### src/rtl/rsa_sc_pkg.sv
// Shared constants for the two-copy RSA self-composition run controller.
package rsa_sc_pkg;

    // Default build parameters: prime width, latency counter width, run cap.
    localparam int DEF_WIDTH   = 8;
    localparam int DEF_CNT_W   = 16;
    localparam int DEF_TIMEOUT = 50000;

    // Controller states; kept as plain constants so the encoding stays stable.
    typedef logic [2:0] state_t;
    localparam state_t ST_IDLE   = 3'd0;
    localparam state_t ST_CLEAR  = 3'd1;
    localparam state_t ST_LAUNCH = 3'd2;
    localparam state_t ST_RUN    = 3'd3;
    localparam state_t ST_DONE   = 3'd4;

    // Latency reported for a copy that never finished before the run cap.
    localparam logic [DEF_CNT_W-1:0] CYC_NONE = '1;

endpackage

### src/rtl/rsa_sc_timing_ctrl_capture.sv
// First-finish latency/result capture for one RSA copy.
// Records the counter value and decrypted result on the first finish seen
// while enabled; later finish activity is ignored until the next clear.
module rsa_lat_capture
    import rsa_sc_pkg::*;
#(
    parameter int WIDTH = DEF_WIDTH,
    parameter int CNT_W = DEF_CNT_W
) (
    input  logic               clk,
    input  logic               rst_n,
    input  logic               clr,
    input  logic               en,
    input  logic               finish,
    input  logic [CNT_W-1:0]   cnt,
    input  logic [2*WIDTH-1:0] result,
    output logic               cap,
    output logic [CNT_W-1:0]   cyc,
    output logic [2*WIDTH-1:0] res
);

    // Capture once per run; clr wipes the previous run's record.
    always_ff @(posedge clk or negedge rst_n) begin
        if (!rst_n) begin
            cap <= 1'b0;
            cyc <= '0;
            res <= '0;
        end else if (clr) begin
            cap <= 1'b0;
            cyc <= '0;
            res <= '0;
        end else if (en && finish && !cap) begin
            cap <= 1'b1;
            cyc <= cnt;
            res <= result;
        end
    end

endmodule

### src/rtl/rsa_sc_timing_ctrl.sv
// Run controller for the two-copy RSA self-composition.
// One run: latch operands, reset both copies for a cycle, launch key
// generation on both together, time each copy to its first finish, then
// report latencies plus timing-leak and result-mismatch flags.
// Handshake: run_start is a level request sampled only in IDLE; done is a
// one-cycle pulse and results hold until the next accepted run_start.
module rsa_sc_timing_ctrl
    import rsa_sc_pkg::*;
#(
    parameter int WIDTH   = DEF_WIDTH,
    parameter int CNT_W   = DEF_CNT_W,
    parameter int TIMEOUT = DEF_TIMEOUT
) (
    input  logic               clk,
    input  logic               rst_n,
    input  logic               run_start,
    input  logic [WIDTH-1:0]   p_1_in,
    input  logic [WIDTH-1:0]   q_1_in,
    input  logic [WIDTH-1:0]   p_2_in,
    input  logic [WIDTH-1:0]   q_2_in,
    input  logic [2*WIDTH-1:0] m_in,
    output logic [WIDTH-1:0]   p_1,
    output logic [WIDTH-1:0]   q_1,
    output logic [WIDTH-1:0]   p_2,
    output logic [WIDTH-1:0]   q_2,
    output logic [2*WIDTH-1:0] m,
    output logic               rsa_rst_n,
    output logic               KeyGenStart,
    input  logic               finish_1,
    input  logic               finish_2,
    input  logic [2*WIDTH-1:0] m_decrypted_1,
    input  logic [2*WIDTH-1:0] m_decrypted_2,
    output logic               busy,
    output logic               done,
    output logic [CNT_W-1:0]   cyc_1,
    output logic [CNT_W-1:0]   cyc_2,
    output logic               leak,
    output logic               msg_mismatch,
    output logic               timeout,
    output logic [2:0]         state_dbg
);

    localparam logic [CNT_W-1:0] TO_CNT = CNT_W'(TIMEOUT);

    state_t             state;
    logic               clr_n;
    logic [CNT_W-1:0]   cnt;
    logic               cap_1, cap_2;
    logic [CNT_W-1:0]   cyc_c1, cyc_c2;
    logic [2*WIDTH-1:0] res_1, res_2;
    logic               start_ok;
    logic               run_en;
    logic               both_cap;

    assign start_ok    = (state == ST_IDLE) && run_start;
    assign run_en      = (state == ST_RUN);
    // Both copies captured, counting captures landing this very cycle.
    assign both_cap    = (cap_1 | finish_1) & (cap_2 | finish_2);

    assign rsa_rst_n   = rst_n & clr_n;
    assign busy        = (state != ST_IDLE);
    assign done        = (state == ST_DONE);
    assign KeyGenStart = (state == ST_LAUNCH);
    assign state_dbg   = state;

    // A copy left uncaptured by an aborted run reports all ones.
    assign cyc_1 = (timeout && !cap_1) ? '1 : cyc_c1;
    assign cyc_2 = (timeout && !cap_2) ? '1 : cyc_c2;

    rsa_lat_capture #(.WIDTH(WIDTH), .CNT_W(CNT_W)) u_cap_1 (
        .clk    (clk),
        .rst_n  (rst_n),
        .clr    (start_ok),
        .en     (run_en),
        .finish (finish_1),
        .cnt    (cnt),
        .result (m_decrypted_1),
        .cap    (cap_1),
        .cyc    (cyc_c1),
        .res    (res_1)
    );

    rsa_lat_capture #(.WIDTH(WIDTH), .CNT_W(CNT_W)) u_cap_2 (
        .clk    (clk),
        .rst_n  (rst_n),
        .clr    (start_ok),
        .en     (run_en),
        .finish (finish_2),
        .cnt    (cnt),
        .result (m_decrypted_2),
        .cap    (cap_2),
        .cyc    (cyc_c2),
        .res    (res_2)
    );

    // Run sequencing, operand latching, cycle counting and result flags.
    always_ff @(posedge clk or negedge rst_n) begin
        if (!rst_n) begin
            state        <= ST_IDLE;
            clr_n        <= 1'b1;
            cnt          <= '0;
            p_1          <= '0;
            q_1          <= '0;
            p_2          <= '0;
            q_2          <= '0;
            m            <= '0;
            timeout      <= 1'b0;
            leak         <= 1'b0;
            msg_mismatch <= 1'b0;
        end else begin
            clr_n <= 1'b1;
            case (state)
                ST_IDLE: begin
                    if (run_start) begin
                        p_1          <= p_1_in;
                        q_1          <= q_1_in;
                        p_2          <= p_2_in;
                        q_2          <= q_2_in;
                        m            <= m_in;
                        cnt          <= '0;
                        timeout      <= 1'b0;
                        leak         <= 1'b0;
                        msg_mismatch <= 1'b0;
                        clr_n        <= 1'b0;
                        state        <= ST_CLEAR;
                    end
                end
                ST_CLEAR: begin
                    state <= ST_LAUNCH;
                end
                ST_LAUNCH: begin
                    // Counter reads 1 in the first RUN cycle.
                    cnt   <= CNT_W'(1);
                    state <= ST_RUN;
                end
                ST_RUN: begin
                    cnt <= cnt + CNT_W'(1);
                    if (both_cap) begin
                        state <= ST_DONE;
                    end else if (cnt == TO_CNT) begin
                        timeout <= 1'b1;
                        state   <= ST_DONE;
                    end
                end
                ST_DONE: begin
                    leak         <= (cyc_1 != cyc_2);
                    msg_mismatch <= cap_1 & cap_2 & (res_1 != res_2);
                    state        <= ST_IDLE;
                end
                default: begin
                    state <= ST_IDLE;
                end
            endcase
        end
    end

endmodule

### config.mk
export PLATFORM = asap7
export DESIGN_NAME = rsa_sc_timing_ctrl
export DESIGN_NICKNAME = d
export VERILOG_FILES = /design/src/rtl/rsa_sc_pkg.sv /design/src/rtl/rsa_sc_timing_ctrl_capture.sv /design/src/rtl/rsa_sc_timing_ctrl.sv
export SDC_FILE = /design/constraint.sdc
export NUM_CORES = 1
export LEC_CHECK = 0
export ABC_AREA = 1
export BUFFER_PORTS_ARGS = -buffer_cell BUFx2_ASAP7_75t_R
export CAP_MARGIN = 10
export CORE_MARGIN = 1
export CORE_UTILIZATION = 51
export CORNER = BC
export DETAILED_ROUTE_END_ITERATION = 7
export GPL_TIMING_DRIVEN = 0
export PLACE_DENSITY = 0.75
export SLEW_MARGIN = 10
export SYNTH_ARGS = -nofsm -noshare
export SYNTH_HDL_FRONTEND = slang
export SYNTH_HIERARCHICAL = 1
export SYNTH_MINIMUM_KEEP_SIZE = 0
export SYNTH_SLANG_ARGS = --single-unit
### constraint.sdc
# times in ps, capacitances in fF
create_clock -name clk -period 730 [get_ports clk]
set_input_delay 73 -clock clk [delete_from_list [all_inputs] [get_ports clk]]
set_output_delay 73 -clock clk [all_outputs]
set_load 1 [all_outputs]
==> results.cfg, run 1 <==
[final_layout]
layout-drive-gt1-share_pct = 31.6
diodes = 0
syn_to_final_growth_pct = 24.8
fin_util_pct = 65.0
layout.nets = 1294
fin_cells = 1334

[setup_path]
startpoint_type = flip-flop
crit_top_cell = NAND2x2
crit_fanout = 10
r2r_end = u_cap_1/res[15]
endpoint_kind = flip-flop
reg2reg_from = state_dbg[1]
crit_type = flip-flop to flip-flop
reg2reg_depth = 10
ff2ff_setup_slack_ps = 440
worstPathCellList = AND3x2, NAND2x1, BUFx2, INVx1, BUFx6f, INVx5, OAI21x1, BUFx12f, NAND2x2, NAND2x2
arrival_ps = 338
crit_required_ps = 778
path_buf_inv = 5
slowest_stage = DFFASRHQNx1
critPathTopFamily = buffers and inverters
slowest_delay_ps = 57

[clock_network]
clkSinkCount = 137
holdBufCountCts = 0
post_cts.repair.setup_buffers = 0
clkLatencyLatePin_ps = 65
path_clk_slew_ps = 15
cts-root-buf = BUFx4
numCtsBuffers = 17
cts_resized = 0
cts.path.max_buffers = 2
cts_htree_levels = 4
cts_tree = built

[die]
coreArea_um2 = 231
start_util_pct = 52.0
die_y_um = 17.4
io_pins = 175
die_w_um = 17.4
rows = 56
die_area_um2 = 301

[logic_synthesis]
yosys.area.top_type = DFFASRHQNx1
ys_types = 32
synth-compound-area-share_pct = 12.9
synthXorXnorAreaFrac_pct = 4.40
synthAdderAreaFrac_pct = 0
synth_seq_area_share_pct = 43.2
syn_inst = 880
synth_area_leaders = DFFASRHQNx1 43%, NAND2x1 8.3%, INVx1 6.4%
synth_simple_gate_area_share_pct = 28.8
synth_comb_area_leader = simple AND/OR/NAND/NOR gates
avgSynthCellArea_um2 = 0.137
ys_ff_latch = 137
synth_top_area_share_pct = 43.2
yosysWarnings = 34
syn-cell-area_um2 = 120

[timing]
setup_violations = 0
period_needed_ps = 290
fin_setup_tns_ps = 0
slew_viol_final = 0
fin_worst_skew_ps = 5.59
min_period_over_period_pct = 39.7
fmax_mhz = 3450
hold_viol_final = 0
max_slew_margin_pct = 65.0
worst_pin_slew_ps = 112
rsz0062_at_grt = no

[power_and_ir_drop]
internal-power_w = 0.000836
total_power_w = 0.00142
swShare_pct = 41.1
cellPowerDensity_nw_per_um2 = 9450
p_seq_share_pct = 28.7
switching_power_w = 0.000583
power.leakage_nw = 80.3
ir_drop_mv = 3.15
p_comb_share_pct = 49.9
pwr-share-clk_pct = 21.4

[place]
hpwl_um = 1980
place.gp.congestion = 0.559
dp_cells = 1302
io_buffer_count = 174

[drt]
dr.pass1.iters = 4
avgViaCountPerCell = 6.31
vias = 8421
routedWlPerCell_um = 1.93
routed_wl_um = 2580
drt_iter0_drc = 120
drc_errors = 0
ant_nets = 0

[run_status]
status = finished, final reports clean

[grt]
grt_pass1_wl_um = 4020
first_global_vias = 7945
grt_max_degree = 56
track_usage_pct = 10.5
grt_overflow_total = 0

[job]
drv_cap = 0

[min_path]
hp-class = input pin to async pin
## cell usage after synthesis
master,n
OA21x2,7
BUFx2,28
INVx3,2
AND2x2,40
BUFx6f,11
AND4x1,9
XNOR2x2,32
DFFASRHQNx1,137
INVx2,2
OAI22x1,2
TIEHIx1,3
AND5x1,1
AO21x1,61
INVx1,177
NAND3x1,37
OAI21x1,41
NOR2x1,20
XOR2x2,1
BUFx12f,2
AND3x1,57
INVx5,2
NAND2x2,41
AND2x4,1
OR3x1,1
OR4x1,1
NOR2x2,3
NAND2x1,114
BUFx3,4
AO32x1,2
NOR3x1,3
AND3x2,2
AOI21x1,36
## power groups by stage
stage	logic, W	registers (W)	clock network (W)
floorplan	0.000562	0.000408	0
global placement	0.000703	0.000412	0
detailed placement	0.000708	0.000413	0
CTS	0.000711	0.000407	0.000305
global route	0.000740	0.000411	0.000315
finish	0.000708	0.000407	0.000304
## state kept, by name, indices dropped and copies added (netlist names)
| name | flops |
|---|---|
| state_dbg | 3 |
| u_cap_2/cyc | 16 |
| q_1 | 8 |
| m | 16 |
| msg_mismatch | 1 |
| u_cap_1/cap | 1 |
| p_2 | 8 |
| cnt | 16 |
| timeout | 1 |
| q_2 | 8 |
| leak | 1 |
| clr_n | 1 |
| u_cap_2/res | 16 |
| u_cap_1/cyc | 16 |
| u_cap_1/res | 16 |
| p_1 | 8 |
| u_cap_2/cap | 1 |
## how the worst max path moves through the flow
stage	start	endpoint	slack [ps]	depth (start not counted)
2_1_floorplan	state_dbg[2]	u_cap_1/cyc[6]	486	10
6_report	state_dbg[1]	u_cap_1/res[15]	440	10
3_5_place_dp	run_start	u_cap_1/res[1]	445	10
5_1_grt	state_dbg[1]	u_cap_1/res[15]	433	10
3_3_place_gp	rst_n	rsa_rst_n	340	4
4_1_cts	state_dbg[1]	u_cap_1/res[15]	445	10
## area by class of cell
class	count	area [µm²]
fillers	1243	81.0
well taps	112	3.27
inverters	183	8.21
flip-flops and latches	137	51.9
clock inverters	14	3.76
clock buffers	18	3.60
tie cells	137	5.99
multi-input cells	512	55.5
repair buffers	176	13.3
plain buffers	45	4.52
## routing by layer
layer / vias up / track usage (%) / wire length [µm]
M3: 495 / 20.8 / 1250
M7: - / 0 / 0
M4: 141 / 3.31 / 245
M2: 4562 / 24.0 / 937
M1: 3219 / - / -
M6: 0 / 0 / 0
M5: 4 / 3.77 / 143
## metrics by stage
stage	setup WS (ps)	instance area, µm²	hold WS, ps
floorplan	486	126	40.3
global placement	340	142	41.9
detailed placement	445	143	42.8
CTS	445	150	21.9
global route	433	150	17.9
finish	440	150	20.7
## cells by family (layout without fill, tap and decap cells)
group	after synthesis	in the layout
compound gates	149	149
xor+xnor	33	33
buf+inv	228	436
flops	137	137
other cells	3	137
simple gates	330	330
## cells in the final DEF (no fill, tap or decap), drive strengths merged
cell       instances
BUF              239
INV              187
NAND2            155
DFFASRHQN        137
TIEHI            137
AO21              61
AND3              59
OAI21             41
AND2              41
NAND3             37
AOI21             36
XNOR2             32
NOR2              23
CKINVDC           10
AND4               9
OA21               7
NOR3               3
AO32               2
OAI22              2
OR4                1
OR3                1
AND5               1
XOR2               1
Power figures use the tool's default switching activity.
==> run 2: changes to the inputs <==
PLACE_DENSITY = 0.78   (was 0.75)
clock period = 250 ps   (was 730 ps; I/O delays follow)
==> run 2 against run 1 <==
Compared with the run above: largest power group unchanged; critical path type unchanged; clock skew fell by 0.81 ps; combinational power rose to 3.1 times the previous value; clock power rose to 2.7 times the previous value; first-iteration DRC count rose by 56%.
==> results.cfg, run 2 (synthesis gave the netlist of run 1 again) <==
[drt]
drc_errors = 0
dr.pass1.iters = 4
ant_nets = 0
drt_iter0_drc = 187
vias = 9567
routed_wl_um = 2930
avgViaCountPerCell = 6.33
routedWlPerCell_um = 1.93

[die]
die_y_um = 17.4
die_area_um2 = 301
rows = 56
io_pins = 175
start_util_pct = 52.0
die_w_um = 17.4
coreArea_um2 = 231

[clock_network]
clkLatencyLatePin_ps = 63
cts_tree = built
clkSinkCount = 137
cts.path.max_buffers = 2
numCtsBuffers = 17
cts-root-buf = BUFx4
path_clk_slew_ps = 14
cts_htree_levels = 4

[final_layout]
diodes = 0
final_common_cell = BUFx2
layout-drive-gt1-share_pct = 40.4
nFillCells = 1052
layout.nets = 1472
fin_cells = 1512
syn_to_final_growth_pct = 34.4
multiInputGateArea_um2 = 55.5
regArea_um2 = 51.9
final_cell_mix = 372 x BUFx2, 176 x INVx1, 137 x DFFASRHQNx1, 137 x TIEHIx1, 113 x NAND2x1
fin_util_pct = 69.9

[timing]
min_period_over_period_pct = 94.9
max_slew_margin_pct = 57.7
rsz0062_at_grt = no
setup_ws_ps = 12.6
fin_setup_tns_ps = 0
slew_viol_final = 0
period_needed_ps = 237
setup_violations = 0
fmax_mhz = 4210
hold_viol_final = 0
fin_worst_skew_ps = 4.78
worst_pin_slew_ps = 135

[grt]
grt_max_degree = 51
first_global_vias = 9130
track_usage_pct = 12.0
m3_usage_pct = 26.2
use_m2_pct = 25.5
top_usage_layer = M3
m4_usage_pct = 3.10
grt_pass1_wl_um = 4610
grt_overflow_total = 0

[power_and_ir_drop]
p_comb_share_pct = 52.5
total_power_w = 0.00423
ir_drop_mv = 9.57
swShare_pct = 40.7
p_seq_share_pct = 27.9
power.leakage_nw = 87.9
pwr-share-clk_pct = 19.6
switching_power_w = 0.00172
cellPowerDensity_nw_per_um2 = 26200
internal-power_w = 0.00251

[min_path]
hp-class = input pin to flip-flop
hold_start = m_decrypted_2[5]

[setup_path]
crit_type = flip-flop to flip-flop
slowest_delay_ps = 44
slowest_stage = DFFASRHQNx1
reg2reg_from = state_dbg[2]
startpoint_type = flip-flop
startpoint = state_dbg[2]
endpoint_kind = flip-flop
crit_required_ps = 297
path_buf_inv = 4
worstPathCellList = AND3x2, NAND2x2, INVx2, BUFx6f, INVx5, BUFx2, AND2x2, NAND2x2, NAND2x2
critPathTopFamily = simple AND/OR/NAND/NOR gates
arrival_ps = 284
crit_top_cell = NAND2x2
crit_fanout = 14

[place]
place.gp.congestion = 0.567
place_ws_ps = -25.7
hpwl_um = 2000
io_buffer_count = 174
dp_cells = 1302

[run_status]
status = finished, final reports clean

[job]
drv_cap = 0
run 2: power by group through the flow:
stage,sequential (W),combinational [W],clock (W)
final,0.00118,0.00222,0.000829
after global routing,0.00119,0.00230,0.000856
after CTS,0.00118,0.00219,0.000829
after detailed placement,0.00120,0.00206,0
after global placement,0.00120,0.00205,0
after floorplan,0.00119,0.00164,0
run 2: metrics by stage:
step	cell area, µm²	hold WS (ps)
2_1_floorplan	126	-0.792
3_3_place_gp	142	42.2
3_5_place_dp	143	42.4
4_1_cts	161	0.00889
5_1_grt	162	0.0388
6_report	162	1.19
run 2: per-layer routing:
layer	share of wire, %	vias up	wire length (µm)
M1	-	3575	-
M2	33	5143	963
M3	53	701	1540
M4	9.7	148	285
M5	4.7	0	137
M6	0	0	0
M7	0	-	0
run 2: final cells by class:
type	instances	share of cell area [%]
buffer	44	2.72
inverter	183	5.09
multi-input combinational	512	34.4
tap	112	2.02
timing repair buffer	355	16.4
clock inverter	13	1.31
sequential	137	32.1
tie	137	3.71
clock buffer	19	2.24
run 2: path summary, 6_finish.rpt:
check                                  to  slack (ps)  cells after the start
max reg2reg                u_cap_1/cyc[6]          13                      9
min in group asynchronous           clr_n           9                      5
max                        u_cap_1/cyc[6]          13                      9
min                        u_cap_2/res[5]           1                      5
max in group asynchronous          cnt[2]         172                      5
min reg2reg                        cnt[7]          44                      1
run 2: what timing repair did:
item                       CTS  global route
setup buffers                5             1
hold endpoints to repair   123             3
setup endpoints to repair   36             7
gates resized for setup      5             1
hold buffers               168             3
cloned                       2             0
run 2: worst register-to-register path, stage delays in order, from the launching register on:
cell         delay [ps]
DFFASRHQNx1          44
AND3x2               25
NAND2x2              25
INVx2                19
BUFx6f               22
INVx5                11
BUFx2                34
AND2x2               23
NAND2x2               8
NAND2x2              10
